--- src/rtl/key_debounce_pkg.sv ---
// Shared types and default timing for the multi-channel key debouncer.
package key_debounce_pkg;

    typedef enum logic [1:0] {
        IDLE         = 2'd0,
        PRESS_WAIT   = 2'd1,
        PRESSED      = 2'd2,
        RELEASE_WAIT = 2'd3
    } state_t;

    // 20 ms debounce and 1 s long-press at 50 MHz
    localparam int DEF_N_KEYS          = 4;
    localparam int DEF_DEBOUNCE_CYCLES = 1_000_000;
    localparam int DEF_LONG_CYCLES     = 50_000_000;
    localparam int DEF_KEY_ACTIVE_LOW  = 1;

endpackage

--- src/rtl/key_debounce_chan.sv ---
// One key channel: 2-flop synchroniser, debounce FSM, event pulses and toggle.
// Long-press detection is built when KEY_DEBOUNCE_LONG_PRESS_EN is defined.
module key_debounce_chan
    import key_debounce_pkg::*;
#(
    parameter int DEBOUNCE_CYCLES = DEF_DEBOUNCE_CYCLES,
    parameter int LONG_CYCLES     = DEF_LONG_CYCLES,
    parameter int KEY_ACTIVE_LOW  = DEF_KEY_ACTIVE_LOW
) (
    input  logic clk,
    input  logic rst,
    input  logic key_pin,
    output logic key_level,
    output logic key_press,
    output logic key_release,
    output logic key_toggle
`ifdef KEY_DEBOUNCE_LONG_PRESS_EN
    ,
    output logic key_long
`endif
);

    localparam int              CNT_W    = $clog2(DEBOUNCE_CYCLES);
    localparam logic [CNT_W-1:0] CNT_MAX = CNT_W'(DEBOUNCE_CYCLES - 1);
    localparam logic            REL_LVL  = (KEY_ACTIVE_LOW != 0);

    if (DEBOUNCE_CYCLES < 2 || LONG_CYCLES < 1) begin : g_bad_param
        $error("key_debounce_chan: DEBOUNCE_CYCLES must be >= 2 and LONG_CYCLES >= 1");
    end

    logic             sync_p0, sync_p1;
    logic             s;
    state_t           state, state_nxt;
    logic [CNT_W-1:0] cnt, cnt_nxt;
    logic             level_nxt, press_nxt, release_nxt, toggle_nxt;
    logic             enter_pressed;

    // Synchroniser stage: idles at the released pin level out of reset
    always_ff @(posedge clk or posedge rst) begin
        if (rst) begin
            sync_p0 <= REL_LVL;
            sync_p1 <= REL_LVL;
        end else begin
            sync_p0 <= key_pin;
            sync_p1 <= sync_p0;
        end
    end

    assign s = sync_p1 ^ REL_LVL;

    always_comb begin
        state_nxt     = state;
        cnt_nxt       = cnt;
        level_nxt     = key_level;
        press_nxt     = 1'b0;
        release_nxt   = 1'b0;
        toggle_nxt    = key_toggle;
        enter_pressed = 1'b0;
        case (state)
            IDLE: begin
                if (s) begin
                    state_nxt = PRESS_WAIT;
                    cnt_nxt   = '0;
                end
            end
            PRESS_WAIT: begin
                if (!s) begin
                    state_nxt = IDLE;
                end else if (cnt == CNT_MAX) begin
                    state_nxt     = PRESSED;
                    press_nxt     = 1'b1;
                    level_nxt     = 1'b1;
                    enter_pressed = 1'b1;
                end else begin
                    cnt_nxt = cnt + 1'b1;
                end
            end
            PRESSED: begin
                if (!s) begin
                    state_nxt = RELEASE_WAIT;
                    cnt_nxt   = '0;
                end
            end
            RELEASE_WAIT: begin
                if (s) begin
                    state_nxt = PRESSED;
                end else if (cnt == CNT_MAX) begin
                    state_nxt   = IDLE;
                    release_nxt = 1'b1;
                    level_nxt   = 1'b0;
                    toggle_nxt  = ~key_toggle;
                end else begin
                    cnt_nxt = cnt + 1'b1;
                end
            end
            default: begin
                state_nxt = IDLE;
                cnt_nxt   = '0;
            end
        endcase
    end

    // FSM and registered event outputs
    always_ff @(posedge clk or posedge rst) begin
        if (rst) begin
            state       <= IDLE;
            cnt         <= '0;
            key_level   <= 1'b0;
            key_press   <= 1'b0;
            key_release <= 1'b0;
            key_toggle  <= 1'b0;
        end else begin
            state       <= state_nxt;
            cnt         <= cnt_nxt;
            key_level   <= level_nxt;
            key_press   <= press_nxt;
            key_release <= release_nxt;
            key_toggle  <= toggle_nxt;
        end
    end

`ifdef KEY_DEBOUNCE_LONG_PRESS_EN
    localparam int               HCNT_W   = $clog2(LONG_CYCLES + 1);
    localparam logic [HCNT_W-1:0] HCNT_MAX = HCNT_W'(LONG_CYCLES);

    logic [HCNT_W-1:0] hcnt, hcnt_nxt;
    logic              long_nxt;

    // Hold time survives release bounces; saturation gives one pulse per press
    always_comb begin
        hcnt_nxt = hcnt;
        long_nxt = 1'b0;
        if (enter_pressed) begin
            hcnt_nxt = '0;
        end else if ((state == PRESSED || state == RELEASE_WAIT) && hcnt != HCNT_MAX) begin
            hcnt_nxt = hcnt + 1'b1;
            long_nxt = (hcnt == HCNT_MAX - 1'b1);
        end
    end

    always_ff @(posedge clk or posedge rst) begin
        if (rst) begin
            hcnt     <= '0;
            key_long <= 1'b0;
        end else begin
            hcnt     <= hcnt_nxt;
            key_long <= long_nxt;
        end
    end
`endif

endmodule

--- src/rtl/key_debounce_multi.sv ---
// N independent debounced key channels. Define KEY_DEBOUNCE_LONG_PRESS_EN
// to add per-channel long-press detection and the key_long output.
module key_debounce_multi
    import key_debounce_pkg::*;
#(
    parameter int N_KEYS          = DEF_N_KEYS,
    parameter int DEBOUNCE_CYCLES = DEF_DEBOUNCE_CYCLES,
    parameter int LONG_CYCLES     = DEF_LONG_CYCLES,
    parameter int KEY_ACTIVE_LOW  = DEF_KEY_ACTIVE_LOW
) (
    input  logic              clk,
    input  logic              rst,
    input  logic [N_KEYS-1:0] key_in,
    output logic [N_KEYS-1:0] key_level,
    output logic [N_KEYS-1:0] key_press,
    output logic [N_KEYS-1:0] key_release,
    output logic [N_KEYS-1:0] key_toggle
`ifdef KEY_DEBOUNCE_LONG_PRESS_EN
    ,
    output logic [N_KEYS-1:0] key_long
`endif
);

    if (N_KEYS < 1) begin : g_bad_param
        $error("key_debounce_multi: N_KEYS must be >= 1");
    end

    for (genvar i = 0; i < N_KEYS; i++) begin : g_chan
        key_debounce_chan #(
            .DEBOUNCE_CYCLES(DEBOUNCE_CYCLES),
            .LONG_CYCLES    (LONG_CYCLES),
            .KEY_ACTIVE_LOW (KEY_ACTIVE_LOW)
        ) u_chan (
            .clk        (clk),
            .rst        (rst),
            .key_pin    (key_in[i]),
            .key_level  (key_level[i]),
            .key_press  (key_press[i]),
            .key_release(key_release[i]),
            .key_toggle (key_toggle[i])
`ifdef KEY_DEBOUNCE_LONG_PRESS_EN
            ,
            .key_long   (key_long[i])
`endif
        );
    end

endmodule
--- config.mk ---
export PLATFORM = asap7
export DESIGN_NAME = key_debounce_multi
export DESIGN_NICKNAME = d
export VERILOG_FILES = /design/src/rtl/key_debounce_pkg.sv /design/src/rtl/key_debounce_chan.sv /design/src/rtl/key_debounce_multi.sv
export SDC_FILE = /design/constraint.sdc
export NUM_CORES = 1
export LEC_CHECK = 0
export ABC_AREA = 1
export BUFFER_PORTS_ARGS = -buffer_cell BUFx4_ASAP7_75t_R
export CAP_MARGIN = 20
export CORE_AREA = 1 1 15.1 15.3
export CORNER = BC
export CTS_CLUSTER_SIZE = 30
export DETAILED_ROUTE_END_ITERATION = 10
export DIE_AREA = 0 0 16.1 16.3
export MAX_ROUTING_LAYER = M5
export PLACE_DENSITY = 0.79
export SLEW_MARGIN = 30
export SYNTH_ARGS = -nofsm -noshare
export SYNTH_HDL_FRONTEND = slang
export SYNTH_SLANG_ARGS = --single-unit
export TNS_END_PERCENT = 1
--- constraint.sdc ---
# times in ps, capacitances in fF
create_clock -name clk -period 480 [get_ports clk]
set_clock_uncertainty 10 [all_clocks]
set_input_delay 96 -clock clk [delete_from_list [all_inputs] [get_ports clk]]
set_output_delay 96 -clock clk [all_outputs]
set_load 1 [all_outputs]
--- asap7_excerpts/config.mk ---
# Some lines of asap7/config.mk
# The design's config.mk overrides what is set with ?=.
export DONT_USE_CELLS          = *x1p*_ASAP7* *xp*_ASAP7*
export DONT_USE_CELLS          += SDF* ICG*
export IO_PLACER_H             ?= M4
export IO_PLACER_V             ?= M5
export MIN_ROUTING_LAYER       ?= M2
export MIN_CLK_ROUTING_LAYER   ?= M4
export MAX_ROUTING_LAYER       ?= M7
--- asap7_excerpts/tech.lef ---
# Some lines of asap7/lef/asap7_tech_1x_201209.lef
LAYER M2
  TYPE ROUTING ;
  DIRECTION HORIZONTAL ;
  WIDTH 0.018 ;
  PITCH 0.045 0.036 ;
END M2
LAYER M3
  TYPE ROUTING ;
  DIRECTION VERTICAL ;
  PITCH 0.036 ;
  WIDTH 0.018 ;
END M3
LAYER M4
  TYPE ROUTING ;
  DIRECTION HORIZONTAL ;
  PITCH 0.048 ;
  WIDTH 0.024 ;
END M4
LAYER M5
  TYPE ROUTING ;
  DIRECTION VERTICAL ;
  PITCH 0.048 ;
  WIDTH 0.024 ;
END M5
LAYER M6
  TYPE ROUTING ;
  DIRECTION HORIZONTAL ;
  PITCH 0.064 ;
  WIDTH 0.032 ;
END M6
LAYER M7
  TYPE ROUTING ;
  DIRECTION VERTICAL ;
  PITCH 0.064 ;
  WIDTH 0.032 ;
  TYPE ROUTING ;
  DIRECTION VERTICAL ;
END M7
# Some lines of asap7/lef/asap7sc7p5t_28_R_1x_220121a.lef
SITE asap7sc7p5t
  CLASS CORE ;
  SIZE 0.054 BY 0.270 ;
END asap7sc7p5t
--- asap7_excerpts/setRC.tcl ---
# Some lines of asap7/setRC.tcl
# kohm/um and fF/um, for estimates until the routed wires are extracted.
set_layer_rc -layer M2 -resistance 4.62311E-02 -capacitance 1.84542E-01
set_layer_rc -layer M3 -resistance 3.63251E-02 -capacitance 1.53955E-01
set_layer_rc -layer M4 -resistance 2.03083E-02 -capacitance 1.89434E-01
set_layer_rc -layer M5 -resistance 1.93005E-02 -capacitance 1.71593E-01
set_layer_rc -layer M6 -resistance 1.18619E-02 -capacitance 1.76146E-01
set_layer_rc -layer M7 -resistance 1.25311E-02 -capacitance 1.47030E-01
set_wire_rc -signal -resistance 3.23151E-02 -capacitance 1.73323E-01
set_wire_rc -clock -resistance 5.13971E-02 -capacitance 1.44549E-01
--- asap7_excerpts/cells.lib ---
/* Excerpt of the cell library that the flow read, with its values unchanged. Cells: for some kinds
   of gate, the type with the most instances after synthesis (run 1). It also covers part of the
   worst setup path after synthesis (run 1). Delay tables are given for some arcs of that path. The
   other tables are samples, cut to their first index points. All files have the units and
   conditions of the first. Everything else is left out. */
/* asap7/lib/NLDM/asap7sc7p5t_INVBUF_RVT_FF_nldm_220122.lib.gz */
library (asap7sc7p5t_INVBUF_RVT_FF_nldm_211120) {
  delay_model : table_lookup;
  capacitive_load_unit (1,ff);
  leakage_power_unit : "1pW";
  time_unit : "1ps";
  voltage_unit : "1V";
  nom_temperature : 0;
  nom_voltage : 0.77;
  operating_conditions (PVT_0P77V_0C) {
    process : 1;
    temperature : 0;
    voltage : 0.77;
  }
  cell (INVx1_ASAP7_75t_R) {
    area : 0.04374;
    leakage_power () {
      value : 32.6162;
    }
    pin (Y) {
      direction : output;
      function : "!A";
    }
    pin (A) {
      direction : input;
      capacitance : 0.683716;
    }
  }
}
/* asap7/lib/NLDM/asap7sc7p5t_SIMPLE_RVT_FF_nldm_211120.lib.gz */
library (asap7sc7p5t_SIMPLE_RVT_FF_nldm_250407) {
  lu_table_template (delay_template_7x7) {
    variable_1 : input_net_transition;
    variable_2 : total_output_net_capacitance;
  }
  power_lut_template (power_template_7x7) {
    variable_1 : input_transition_time;
    variable_2 : total_output_net_capacitance;
  }
  cell (NAND2x1_ASAP7_75t_R) {
    area : 0.08748;
    cell_leakage_power : 73.0228;
    leakage_power () {
      value : 73.0228;
    }
    pin (Y) {
      direction : output;
      function : "(!A) + (!B)";
      timing () {
        related_pin : "B";
        timing_sense : negative_unate;
        timing_type : combinational;
        cell_fall (delay_template_7x7) {
          index_1 ("5, 10, 20, 40, 80, 160, 320");
          index_2 ("0.72, 1.44, 2.88, 5.76, 11.52, 23.04, 46.08");
          values ( \
            "5.07962, 6.60964, 9.56679, 15.401, 26.994, 50.1675, 96.4414", \
            "6.2146, 8.04685, 11.0664, 16.9149, 28.5445, 51.6913, 98.0291", \
            "7.52647, 9.95867, 13.8238, 19.9753, 31.6101, 54.7895, 101.113", \
            "9.01385, 12.2779, 17.3905, 25.3686, 37.7962, 60.9974, 107.375", \
            "10.4924, 14.7092, 21.5665, 32.2384, 48.427, 73.4517, 119.847", \
            "11.2839, 16.9624, 26.0131, 40.2937, 61.8858, 94.5008, 144.766", \
            "10.0819, 17.6799, 29.8127, 48.5209, 77.6413, 121.129, 186.739" \
          );
        }
      }
      internal_power () {
        related_pin : "B";
        rise_power (power_template_7x7) {
          index_1 ("5, 10");
          index_2 ("0.72, 1.44, 2.88");
          values ( \
            "0.258992, 0.283162, 0.305277", \
            "0.236216, 0.257186, 0.281577" \
          );
        }
      }
    }
    pin (A) {
      direction : input;
      capacitance : 1.07898;
    }
    pin (B) {
      direction : input;
      capacitance : 1.08055;
    }
  }
  cell (NOR2x1_ASAP7_75t_R) {
    area : 0.08748;
    cell_leakage_power : 45.8729;
    leakage_power () {
      value : 45.8729;
    }
    pin (Y) {
      direction : output;
      function : "(!A * !B)";
      timing () {
        related_pin : "B";
        timing_sense : negative_unate;
        timing_type : combinational;
        cell_rise (delay_template_7x7) {
          index_1 ("5, 10, 20, 40, 80, 160, 320");
          index_2 ("0.72, 1.44, 2.88, 5.76, 11.52, 23.04, 46.08");
          values ( \
            "5.97304, 7.93538, 11.7201, 19.1487, 33.8854, 63.3077, 122.093", \
            "7.35075, 9.4301, 13.2457, 20.7021, 35.4657, 64.9064, 123.721", \
            "9.11875, 11.9025, 16.3684, 23.8618, 38.6546, 68.128, 126.977", \
            "11.4874, 15.1058, 20.9371, 30.0901, 45.1159, 74.5354, 133.43", \
            "14.5919, 19.3293, 27.0275, 39.0425, 57.5385, 87.6138, 146.398", \
            "18.7822, 24.9336, 34.8863, 50.7146, 75.1764, 112.421, 172.605", \
            "24.3169, 32.3296, 45.2711, 65.9873, 98.0907, 147.468, 222.148" \
          );
        }
      }
    }
    pin (A) {
      direction : input;
      capacitance : 1.08944;
    }
    pin (B) {
      direction : input;
      capacitance : 1.10419;
    }
  }
}
/* asap7/lib/NLDM/asap7sc7p5t_SEQ_RVT_FF_nldm_220123.lib */
library (asap7sc7p5t_SEQ_RVT_FF_nldm_220123) {
  lu_table_template (delay_template_7x7) {
    variable_1 : input_net_transition;
    variable_2 : total_output_net_capacitance;
  }
  cell (DFFASRHQNx1_ASAP7_75t_R) {
    area : 0.37908;
    pin (QN) {
      direction : output;
      function : "IQN";
      timing () {
        related_pin : "CLK";
        timing_sense : non_unate;
        timing_type : rising_edge;
        cell_fall (delay_template_7x7) {
          index_1 ("5, 10, 20, 40, 80, 160, 320");
          index_2 ("0.72, 1.44, 2.88, 5.76, 11.52, 23.04, 46.08");
          values ( \
            "36.5224, 40.4407, 46.7566, 56.3899, 71.9257, 99.6584, 153.253", \
            "38.0546, 41.9779, 48.2945, 57.9249, 73.4601, 101.169, 154.744", \
            "40.8568, 44.7739, 51.0991, 60.73, 76.2625, 103.966, 157.508", \
            "45.0069, 48.9207, 55.2367, 64.8754, 80.4174, 108.155, 161.747", \
            "50.5199, 54.4289, 60.7485, 70.3828, 85.9414, 113.695, 167.257", \
            "57.7569, 61.6462, 67.9493, 77.5765, 93.1119, 120.851, 174.49", \
            "66.8251, 70.6945, 76.9778, 86.5942, 102.135, 129.85, 183.41" \
          );
        }
      }
    }
    pin (CLK) {
      direction : input;
      capacitance : 0.503152;
    }
    pin (D) {
      direction : input;
      capacitance : 0.623429;
    }
    pin (RESETN) {
      direction : input;
      capacitance : 0.802909;
    }
    pin (SETN) {
      direction : input;
      capacitance : 1.16446;
    }
    ff (IQN,IQNN) {
      clear : "!SETN";
      clocked_on : "CLK";
      next_state : "!D";
      preset : "!RESETN";
    }
  }
}
**Word-level counts from Yosys, hierarchy flattened**

Cells that the tools add are included.

- Add/sub/neg operators: 4
- Eq/ne operators: 48
- Bitwise logic cells: 4
- Muxes and demuxes: 92
- Reduce and logical (&&, ||, !) cells: 24

Operators with widths:

| operator | count |
|---|---|
| $mux W20 | 20 |
| $pmux W20 S4 | 4 |
| $add A20 B1 Y20 const B | 4 |
| $eq A20 B20 Y1 const B | 4 |
| $mux W2 | 24 |
| $mux W1 | 36 |
| $ne A2 B1 Y1 const B | 16 |
| $pmux W2 S4 | 4 |
| $reduce_and A4 Y1 | 8 |
| $reduce_and A5 Y1 | 4 |
| $eq A2 B2 Y1 const B | 8 |
| $ne A2 B2 Y1 const B | 8 |
| $ne A3 B1 Y1 const B | 4 |
| $ne A3 B3 Y1 const B | 4 |
| $reduce_and A3 Y1 | 4 |
| $eq A2 B1 Y1 const B | 4 |
| $logic_not A2 Y1 | 4 |
| $pmux W1 S2 | 4 |
| $reduce_bool A2 Y1 | 4 |
| $not A1 Y1 | 4 |

- Flip-flop bits (word level): 112
- Output and inout port bits: 16

**Depth between registers and ports, before layout**

Gate-level depths: netlist (run 1).

- Word-level depth: 4
- Depth in mapped cells: 11
- Mapped depth without buffers: 9

**Cells and area by module**

A second synthesis (run 1) with hierarchy kept.

- Cells, all modules: 927
- Area total of the unflattened synthesis: 120.329 µm²

By module, submodules not included:

| module | instances | cells an instance | area each (µm²) |
|---|---|---|---|
| key_debounce_chan at g_chan[0].u_chan ... | 3 | 221 | 28.650 |
| key_debounce_chan at g_chan[3].u_chan | 1 | 264 | 34.380 |

**Least setup slack after synthesis (run 1)**

OpenSTA, ideal clock, no wires.

- Path kind: register to register
- Start point: register g_chan[1].u_chan.cnt[3]
- End point: register g_chan[1].u_chan.cnt[1]
- Slack: 261.7 ps
- Stages on the path, launching flop included: 8
- Period minus slack after synthesis: 218.3 ps
- Data required time: 454.9 ps
- Library setup time: 15.1 ps
- Arrival: 193.2 ps
- Cell sequence: DFFASRHQNx1 > NOR2x1 > AND3x1 > NAND3x1 > OAI21x1 > BUFx6f > NAND2x1 > OAI21x1

- Cells in the longest elaborated chain, start to end: 4
- Elaborated cells on any way between the ends: 5
- Those cells by class: eq/ne: 1; mux: 4

Ends and longest elaborated chain:

| element | RTL line | source |
|---|---|---|
| start, declared | key_debounce_chan.sv:34 | `logic [CNT_W-1:0] cnt, cnt_nxt;` |
| start signal, assigned | key_debounce_chan.sv:114 | `cnt <= cnt_nxt;` |
| $eq A20 B20 Y1 (*) | key_debounce_chan.sv:69, key_debounce_chan.sv:87 |  |
| $mux W20 (*) | -- |  |
| $mux W20, on equally long branches | -- |  |
| $pmux W20 S4 (*) | -- |  |

Mark *: on every way between the ends. The rest lies on a longest branch, timed or not. The select of a mux whose other input is x is not followed.
A chain may end at the register's enable or synchronous reset.

**Worst setup path after layout (run 1)**

- Start point: register g_chan[0].u_chan.state[0]
- End point: register g_chan[0].u_chan.cnt[18]

- Cells in the longest elaborated chain, start to end: 3
- Elaborated cells on any way between the ends: 10
- Those cells by class: eq/ne: 7; mux: 1; reduce/logical: 2

Ends and longest elaborated chain:

| element | RTL line | source |
|---|---|---|
| start, declared | key_debounce_chan.sv:33 | `state_t state, state_nxt;` |
| start signal, assigned | key_debounce_chan.sv:113 | `state <= state_nxt;` |
| $eq A2 B2 Y1 (tied with other cells) | key_debounce_chan.sv:59 | `case (state)` |
| $ne A2 B1 Y1 (no line) or $ne A2 B2 Y1 (tied branches) | -- |  |
| $reduce_and A4 Y1 (no line) | -- |  |
| end signal, assigned | key_debounce_chan.sv:114 |  |
| end, declared | key_debounce_chan.sv:34 |  |

Several ways; a longest one is shown, not always the timed one.

**The excerpt's cells in the synthesized netlist (run 1)**

Instances and area:

| cell | count | area (µm²) |
|---|---|---|
| NAND2x1 | 164 | 14.347 |
| NOR2x1 | 163 | 14.259 |
| INVx1 | 121 | 5.293 |
| DFFASRHQNx1 | 112 | 42.457 |
| types not in the excerpt (28) | 360 | 40.984 |
| all cells | 920 | 117.340 |

**Worst setup path after synthesis (run 1), arc by arc**

OpenSTA, ideal clock, no wires.

- Path kind: register to register
- Clock arrival at the launching flip-flop: 0.0 ps

Arcs:

| cell | arc | transitions | input slew (ps) | fanout | load (fF) | arc delay (ps) |
|---|---|---|---|---|---|---|
| DFFASRHQNx1 | CLK->QN | rise->fall | 0.0 | 4 | 3.84 | 48.4 |
| NOR2x1 | B->Y | fall->rise | 31.4 | 4 | 3.46 | 20.7 |
| AND3x1 | A->Y | rise->rise | 28.3 | 6 | 5.35 | 35.3 |
| NAND3x1 | A->Y | rise->fall | 35.7 | 1 | 1.08 | 10.3 |
| OAI21x1 | A2->Y | fall->rise | 15.1 | 10 | 11.06 | 36.5 |
| BUFx6f | A->Y | rise->rise | 68.7 | 10 | 11.75 | 27.0 |
| NAND2x1 | B->Y | rise->fall | 16.6 | 1 | 1.38 | 9.1 |
| OAI21x1 | B->Y | fall->rise | 11.7 | 1 | 0.62 | 5.9 |

- Arrival: 193.2 ps
- Data required time: 454.9 ps
- Slack: 261.7 ps

==> impl_metrics.ini, run 1 <==
[cts]
clockBufferDepth = 2
ctsHoldBuffers = 0
cts.repair.resized = 0
clkTransAtPathRegs_ps = 24
cts_tree = built
postCtsSetupBuffers = 0
clk_latency_ps = 52
clock_sinks = 112
root_buffer = BUFx4
cts_buffers = 9
htree_levels = 3

[placed_design]
hpwl_um = 1390
gp_congestion = 0.620
pre_cts_ws_ps = 190
io_buffers = 21

[route]
wl_m4_um = 99
drc = 0
drtPass1Iterations = 4
wl_per_cell_um = 1.59
ant_nets = 0
drt_wl_total_um = 1800
dr_total_vias = 7147
via_per_inst = 6.34
wl_m2_um = 762
drt_iter0_drc = 109
route.m3.wl_um = 911

[timing]
fin_setup_tns_ps = 0
layout_min_cycle_time_ps = 291
rsz0062_at_grt = false
post-route-period-util_pct = 60.7
fin_ws_ps = 189
slew_viol_final = 0
relSlewSlack_pct = 42.7
worst_pin_slew_ps = 183
setup_viol = 0
hold_violations = 0
fmax_ghz = 3.43

[worst_setup_path]
end_kind = register
slowest_stage = OAI21x1
critPathBufInv = 0
critPathArrivalTime_ps = 319
startpoint = g_chan[0].u_chan.state[0]$_DFFE_PP0P_
crit_required_ps = 507
startpoint_type = register
crit_type = register to register
cpLargestDelayFamily = compound AO/OA/AOI/OAI gates
crit_chain = OR2x2, OR4x1, OAI21x1, NOR2x1, AOI21x1
path_max_fanout = 18
crit_path_max_incr_delay_ps = 79
timing.rr.start = g_chan[0].u_chan.state[0]$_DFFE_PP0P_

[layout]
n_fill_cell = 1105
diodes = 0
synthToLayoutAreaGrowth_pct = 6.78
nets = 1025
drive_gt1_share_pct = 15.1

[global_routing]
grt_max_degree = 50
overflow = 0
grt_pass1_vias = 6673
grt.total_usage_pct = 11.4
grt_pass1_wl_um = 3080

[synth]
synth_area_per_cell_um2 = 0.128
ys_warn_count = 1
syn_area_um2 = 117
yosysSeqAreaShare_pct = 36.2
ys_seq_elements = 112
synth_cell_types = 32
synthesis.instances = 920

[pwr]
swShare_pct = 38.4
p_leak_nw = 59.7
p_comb_share_pct = 17.3
intPower_mw = 0.321
seqPwrFrac_pct = 45.4
ir_worst_vdd_mv = 1.68
p_clk_share_pct = 37.3
power_per_cell_area_mw_per_mm2 = 4160
power.switching_mw = 0.200

[floorplan]
die_area_um2 = 262
rows = 52
die_y_um = 16.3
io_pins = 22
core_um2 = 197
die_w_um = 16.1
start_util_pct = 59.5

[min_path]
min_path_type = register to register
hold_start = g_chan[0].u_chan.sync_p0$_DFF_PP1_

[run_status]
status = finished clean

[job]
max_cap_viol_count = 0
[synth_stat cells]
cell type / n / share of area (%)
AND2x2: 39 / 2.9
AND3x1: 34 / 2.5
AND4x1: 9 / 0.78
AND4x2: 1 / 0.099
AO21x1: 16 / 1.2
AOI21x1: 42 / 4.2
BUFx12f: 1 / 0.22
BUFx2: 29 / 1.8
BUFx3: 11 / 0.82
BUFx4: 1 / 0.087
BUFx4f: 1 / 0.099
BUFx6f: 9 / 1.1
DFFASRHQNx1: 112 / 36
INVx1: 121 / 4.5
INVx2: 1 / 0.050
INVx3: 2 / 0.12
NAND2x1: 164 / 12
NAND2x2: 7 / 0.87
NAND3x1: 20 / 2.7
NAND3x2: 1 / 0.25
NOR2x1: 163 / 12
NOR2x2: 4 / 0.50
NOR3x1: 10 / 1.4
OA21x2: 15 / 1.3
OAI21x1: 52 / 5.2
OAI22x1: 10 / 1.2
OR2x2: 5 / 0.37
OR3x1: 1 / 0.075
OR4x1: 4 / 0.35
TIEHIx1: 1 / 0.037
XNOR2x2: 4 / 0.55
XOR2x2: 30 / 4.1
[cells in the final DEF (no fill, tap or decap), types with 10 or more instances in the layout]
cell type,Yosys,final
NAND3x1,20,20
NAND2x1,164,164
AND2x2,39,39
INVx1,121,120
OA21x2,15,15
BUFx4,1,30
AND3x1,34,34
OAI21x1,52,52
DFFASRHQNx1,112,112
OAI22x1,10,10
NOR2x1,163,163
AOI21x1,42,42
AO21x1,16,16
XOR2x2,30,30
NOR3x1,10,10
TIEHIx1,1,112
[worst reg2reg max path, delay by kind of cell (launching register included)]
| family | cells | stage delay [ps] |
|---|---|---|
| and+or+nand+nor | 3 | 96 |
| AOI/OAI and AO/OA | 2 | 94 |
| DFF | 1 | 78 |
[registers in the layout, summed over array words and instances, names as in the netlist]
name	flops
g_chan.u_chan.state	8
g_chan.u_chan.key_release	4
g_chan.u_chan.sync_p0	4
g_chan.u_chan.key_level	4
g_chan.u_chan.key_press	4
g_chan.u_chan.cnt	80
g_chan.u_chan.sync_p1	4
g_chan.u_chan.key_toggle	4
[final timing paths]
| path | to | slack [ps] | cells after the start |
|---|---|---|---|
| max in group asynchronous | g_chan[0].u_chan.cnt[12]$_DFFE_PP0P_ | 284 | 3 |
| worst min register to register | g_chan[0].u_chan.sync_p1$_DFF_PP1_ | 19 | 1 |
| min in group asynchronous | g_chan[2].u_chan.key_release$_DFF_PP0_ | 71 | 2 |
| worst max-delay path | g_chan[0].u_chan.cnt[18]$_DFFE_PP0P_ | 189 | 5 |
| worst max register to register | g_chan[0].u_chan.cnt[18]$_DFFE_PP0P_ | 189 | 5 |
| worst min-delay path | g_chan[0].u_chan.sync_p1$_DFF_PP1_ | 19 | 1 |
[metal layers]
metal	up-vias	share of wire [%]	GRT usage [%]
M1	2910	-	-
M7	-	0	-
M6	0	0	-
M4	19	5.5	1.30
M3	229	51	18.2
M5	0	1.1	1.64
M2	3989	42	21.6
[cells by family (layout without fill, tap and decap cells)]
| logic type | Yosys count | in the layout | synth area share, % |
|---|---|---|---|
| xor+xnor | 34 | 34 | 4.65 |
| flops | 112 | 112 | 36.2 |
| other cells | 1 | 112 | 0.0373 |
| compound gates | 135 | 135 | 13.1 |
| simple gates | 462 | 462 | 37.2 |
| buf+inv | 176 | 169 | 8.83 |
[area by class of cell]
class | instances | area (um2) | share of cell area, %
multi-input combinational | 631 | 64.5 | 51.5
inverter | 124 | 5.51 | 4.40
clock inverter | 5 | 0.467 | 0.372
tie | 112 | 4.90 | 3.91
timing repair buffer | 29 | 3.19 | 2.55
clock buffer | 11 | 1.27 | 1.01
sequential | 112 | 42.5 | 33.9
tap | 104 | 3.03 | 2.42
[power groups by stage]
stage | sequential (mW) | combinational, mW | clock, mW
after floorplan | 0.241 | 0.0855 | 0
after global placement | 0.243 | 0.0867 | 0
after detailed placement | 0.244 | 0.0884 | 0
after CTS | 0.237 | 0.0886 | 0.197
after global routing | 0.238 | 0.0952 | 0.206
final | 0.236 | 0.0900 | 0.194
[stage by stage]
step	area [um2]	hold WS, ps	instances	power [mW]	util, %
after floorplan	122	20.8	1031	0.326	-
after global placement	123	21.1	1108	0.330	62.3
after detailed placement	123	21.6	1110	0.332	62.5
after CTS	125	19.5	1126	0.523	63.4
after global routing	125	20.0	1128	0.539	63.6
final	125	18.9	1128	0.521	63.6
Note: power is estimated with default switching activity, not from simulation.
==> inputs of run 2 (changes only) <==
==> constraint.sdc (replaced) <==
# times in ps, capacitances in fF
create_clock -name clk -period 281 [get_ports clk]
set_clock_uncertainty 10 [all_clocks]
set_input_delay 56.2 -clock clk [delete_from_list [all_inputs] [get_ports clk]]
set_output_delay 56.2 -clock clk [all_outputs]
set_load 1 [all_outputs]
==> run 2 against run 1 <==
Net effect:
- setup slack got worse by 160 ps
- critical path depth rose by 3
- largest cell class unchanged
- register-to-register slack got worse by 160 ps
- non-clock buffer count rose by 19
- sequential share of layout area fell by 0.46 points
- fmax rose by 16%
- via count rose by 3.3%
- flip-flop and latch count did not move
==> impl_metrics.ini, run 2 (synthesis gave the netlist of run 1 again) <==
[run_status]
status = finished clean

[pwr]
ir_worst_vdd_mv = 4.04
power_per_cell_area_mw_per_mm2 = 6910
finalPower_mw = 0.878
p_leak_nw = 61.1

[cts]
htree_levels = 3
clk_latency_ps = 53
clock_sinks = 112
postCtsSetupBuffers = 0
clkTransAtPathRegs_ps = 27
root_buffer = BUFx4
cts_tree = built
clockBufferDepth = 2
cts_buffers = 9

[worst_setup_path]
end_kind = register
crit_required_ps = 310
critPathArrivalTime_ps = 279
crit_type = register to register
path_max_fanout = 22
startpoint_type = register

[route]
dr_total_vias = 7385
wl_per_cell_um = 1.63
drc = 0
route.m3.wl_um = 942
ant_nets = 0
drt_wl_total_um = 1870
via_per_inst = 6.44
drt_iter0_drc = 131
wl_m2_um = 773
wl_m4_um = 130
drtPass1Iterations = 6

[floorplan]
start_util_pct = 59.5
die_y_um = 16.3
rows = 52
die_w_um = 16.1
core_um2 = 197
io_pins = 22
die_area_um2 = 262

[timing]
rsz0062_at_grt = false
fin_ws_ps = 30.7
layout_min_cycle_time_ps = 250
setup_viol = 0
hold_violations = 0
post-route-period-util_pct = 89.1
fin_setup_tns_ps = 0
relSlewSlack_pct = 66.2
slew_viol_final = 0
fmax_ghz = 3.99
worst_pin_slew_ps = 108

[layout]
top_register = g_chan.u_chan.cnt
nets = 1044
mostFrequentLayoutCell = NAND2x1
synthToLayoutAreaGrowth_pct = 8.25
reg_top3 = g_chan.u_chan.cnt: 80 flops, g_chan.u_chan.state: 8 flops
final_util_pct = 64.4
layout_common_cells = 164 x NAND2x1, 163 x NOR2x1, 120 x INVx1
largest_reg_flops = 80
diodes = 0
drive_gt1_share_pct = 16.6

[placed_design]
io_buffers = 21
hpwl_um = 1430
pre_cts_ws_ps = 39.7
gp_congestion = 0.628

[min_path]
min_path_type = input pin to register

[global_routing]
grt.total_usage_pct = 11.7
overflow = 0
grt_pass1_vias = 6603
grt_pass1_wl_um = 3130
grt_max_degree = 29

[job]
max_cap_viol_count = 0
## run 2: cell count changes in the layout (fill, tap and decap cells not counted), sizes merged
cell | before | now
CKINVDC | 0 | 2
BUF | 40 | 57
INV | 129 | 128
## run 2: timing repair
action,CTS,global route
resized for setup,0,0
hold endpoints to repair,4,0
hold buffers,4,0
## run 2: path summary, 6_finish.rpt
path	from	endpoint	slack (ps)	cells after the start
max reg2reg	g_chan[3].u_chan.cnt[4]$_DFFE_PP0P_	g_chan[3].u_chan.cnt[2]$_DFFE_PP0P_	31	8
min in group asynchronous	rst	g_chan[3].u_chan.cnt[4]$_DFFE_PP0P_	14	2
min	key_in[3]	g_chan[3].u_chan.sync_p0$_DFF_PP1_	6	2
min reg2reg	g_chan[2].u_chan.sync_p0$_DFF_PP1_	g_chan[2].u_chan.sync_p1$_DFF_PP1_	18	1
max	g_chan[3].u_chan.cnt[4]$_DFFE_PP0P_	g_chan[3].u_chan.cnt[2]$_DFFE_PP0P_	31	8
max in group asynchronous	rst	g_chan[2].u_chan.sync_p1$_DFF_PP1_	179	3
## run 2: area by class of cell
cell class | instances | area (um2)
sequential | 112 | 42.5
fill | 1109 | 70.1
timing repair buffer | 48 | 4.68
multi-input combinational | 631 | 64.5
tap | 104 | 3.03
inverter | 124 | 5.51
clock buffer | 9 | 0.919
tie | 112 | 4.90
clock inverter | 6 | 1.05
## run 2: stage by stage
step	instance area, um2	instances	hold slack (ps)
2_1_floorplan	122	1031	20.8
3_3_place_gp	125	1126	21.0
3_5_place_dp	125	1126	21.1
4_1_cts	127	1145	4.71
5_1_grt	127	1146	2.91
6_report	127	1146	5.80
## run 2: routing by layer
metal  vias up  part of all wire (%)  track usage [%]
M6           0                     0                -
M1        2947                     -                -
M3         298                    51             18.2
M5           0                   1.0             1.52
M2        4127                    41             22.2
M7           -                     0                -
M4          13                   7.0             1.73
## run 2: report_power, final
group | leakage, nW | total [mW] | switching, mW | internal, mW
clock network | 1.19 | 0.316 | 0.220 | 0.0965
logic | 48.4 | 0.160 | 0.107 | 0.0529
registers | 11.5 | 0.401 | 0.0257 | 0.376
total | 61.1 | 0.878 | 0.353 | 0.525
## run 2: critical path: stages, from the launching register on
cell and delay (ps):
DFFASRHQNx1 58, NOR2x1 24, AND2x2 24, NAND2x1 13
NOR2x1 11, AOI21x1 35, BUFx6f 28, AOI21x1 11
NOR2x1 9
==> inputs of run 3 (changes only) <==
==> constraint.sdc (replaced) <==
# times in ps, capacitances in fF
create_clock -name clk -period 270 [get_ports clk]
set_clock_uncertainty 10 [all_clocks]
set_input_delay 54 -clock clk [delete_from_list [all_inputs] [get_ports clk]]
set_output_delay 54 -clock clk [all_outputs]
set_load 1 [all_outputs]
==> run 3 against run 2 <==
Net effect:
- routed wire length down 1.0%
- register-to-register slack about the same
- first-iteration DRC count down 23%
- flip-flop and latch count did not move
- global-route usage is essentially flat
- final area barely moved
- critical path type unchanged
- critical endpoint is now g_chan[2].u_chan.cnt[13]$_DFFE_PP0P_
==> impl_metrics.ini, run 3 (synthesis gave the netlist of run 1 again) <==
[worst_setup_path]
path_max_fanout = 13
end_kind = register
startpoint_type = register
critPathArrivalTime_ps = 276
crit_chain = NOR2x1, INVx1, NOR2x1, NAND2x1, NOR3x1, AOI21x1, BUFx3, OAI21x1
slowest_stage = DFFASRHQNx1
critPathMostFrequentCell = NOR2x1
crit_path_max_incr_delay_ps = 64
crit_required_ps = 307
crit_type = register to register

[timing]
fin_setup_tns_ps = 0
hold_violations = 0
rsz0062_at_grt = false
whs_ps = 7.10
worst_pin_slew_ps = 102
setup_viol = 0
layout_min_cycle_time_ps = 239
fmax_ghz = 4.19
relSlewSlack_pct = 68.3
post-route-period-util_pct = 88.5
slew_viol_final = 0

[pwr]
finalPower_mw = 0.916
power_per_cell_area_mw_per_mm2 = 7220
ir_worst_vdd_mv = 2.55
p_leak_nw = 61.2

[route]
drt_iter0_drc = 101
drc = 0
wl_m2_um = 757
wl_per_cell_um = 1.61
route.m3.wl_um = 947
drt_wl_total_um = 1850
via_per_inst = 6.46
drtPass1Iterations = 3
wl_m4_um = 118
ant_nets = 0
dr_total_vias = 7411

[layout]
largest_reg_flops = 80
drive_gt1_share_pct = 16.8
final_util_pct = 64.4
diodes = 0
synthToLayoutAreaGrowth_pct = 8.18
reg_top3 = g_chan.u_chan.cnt: 80 flops, g_chan.u_chan.state: 8 flops
top_register = g_chan.u_chan.cnt
mostFrequentLayoutCell = NAND2x1
nets = 1048
finalNonFillerCells = 1148
layout_common_cells = 164 x NAND2x1, 163 x NOR2x1, 120 x INVx1

[placed_design]
hpwl_um = 1450
io_buffers = 21
dp_cells = 1131
gp_congestion = 0.615

[global_routing]
grt.total_usage_pct = 11.6
overflow = 0
grt_max_degree = 26
grt_pass1_vias = 6899
grt_pass1_wl_um = 3140

[job]
max_cap_viol_count = 0

[cts]
clock_sinks = 112
cts_tree = built
htree_levels = 3
ctsHoldBuffers = 4
clockBufferDepth = 2
root_buffer = BUFx4
clk_latency_ps = 51
postCtsSetupBuffers = 0
clkTransAtPathRegs_ps = 25
cts_buffers = 9
cts.repair.resized = 0

[floorplan]
die_area_um2 = 262
start_util_pct = 59.5
die_y_um = 16.3
die_w_um = 16.1
core_um2 = 197
rows = 52
io_pins = 22

[min_path]
min_path_type = input pin to register

[run_status]
status = finished clean
==> run 3: cell count changes in the layout (fill, tap and decap cells not counted), moves of 2 or more <==
cell | previous run | this run
BUFx12 | 0 | 2
INVx4 | 2 | 0
BUFx3 | 19 | 23
INVx5 | 2 | 0
BUFx2 | 4 | 6
==> run 3: final timing paths <==
kind,startpoint,end,slack (ps),depth (start not counted)
min in group asynchronous,rst,g_chan[0].u_chan.key_release$_DFF_PP0_,13,2
worst min-delay path,key_in[1],g_chan[1].u_chan.sync_p0$_DFF_PP1_,7,2
max in group asynchronous,rst,g_chan[1].u_chan.cnt[17]$_DFFE_PP0P_,157,4
worst max register to register,g_chan[2].u_chan.cnt[14]$_DFFE_PP0P_,g_chan[2].u_chan.cnt[13]$_DFFE_PP0P_,31,8
worst max-delay path,g_chan[2].u_chan.cnt[14]$_DFFE_PP0P_,g_chan[2].u_chan.cnt[13]$_DFFE_PP0P_,31,8
worst min register to register,g_chan[2].u_chan.sync_p0$_DFF_PP1_,g_chan[2].u_chan.sync_p1$_DFF_PP1_,20,1
==> run 3: power breakdown <==
part	switching [mW]	total [mW]	internal, mW	leakage (nW)
Combinational	0.112	0.170	0.0571	48.5
Sequential	0.0267	0.418	0.391	11.5
Clock	0.190	0.329	0.140	1.23
==> run 3: metal layers <==
metal,track usage (%),share of wire [%]
M4,1.29,6.4
M6,-,0
M2,21.6,41
M3,18.7,51
M5,1.83,1.2
M7,-,0
==> run 3: per-stage QoR <==
step | area, um2 | setup WS, ps
global route | 127 | 22.8
global placement | 125 | 38.1
finish | 127 | 31.1
floorplan | 122 | 51.7
CTS | 127 | 32.0
detailed placement | 125 | 35.6
==> run 3: critical path, delay by kind of cell, from the launching register on <==
family / cells / cell delay [ps]
buffers and inverters: 2 / 43
AOI/OAI and AO/OA: 2 / 57
and+or+nand+nor: 4 / 58
DFF: 1 / 64
==> run 3: final cells by class <==
cell class | instances | area (um2)
fillers | 1168 | 70.2
multi-input cells | 631 | 64.5
flip-flops and latches | 112 | 42.5
inverters | 124 | 5.51
repair buffers | 52 | 5.03
tie cells | 112 | 4.90
well taps | 104 | 3.03
clock buffers | 13 | 1.53
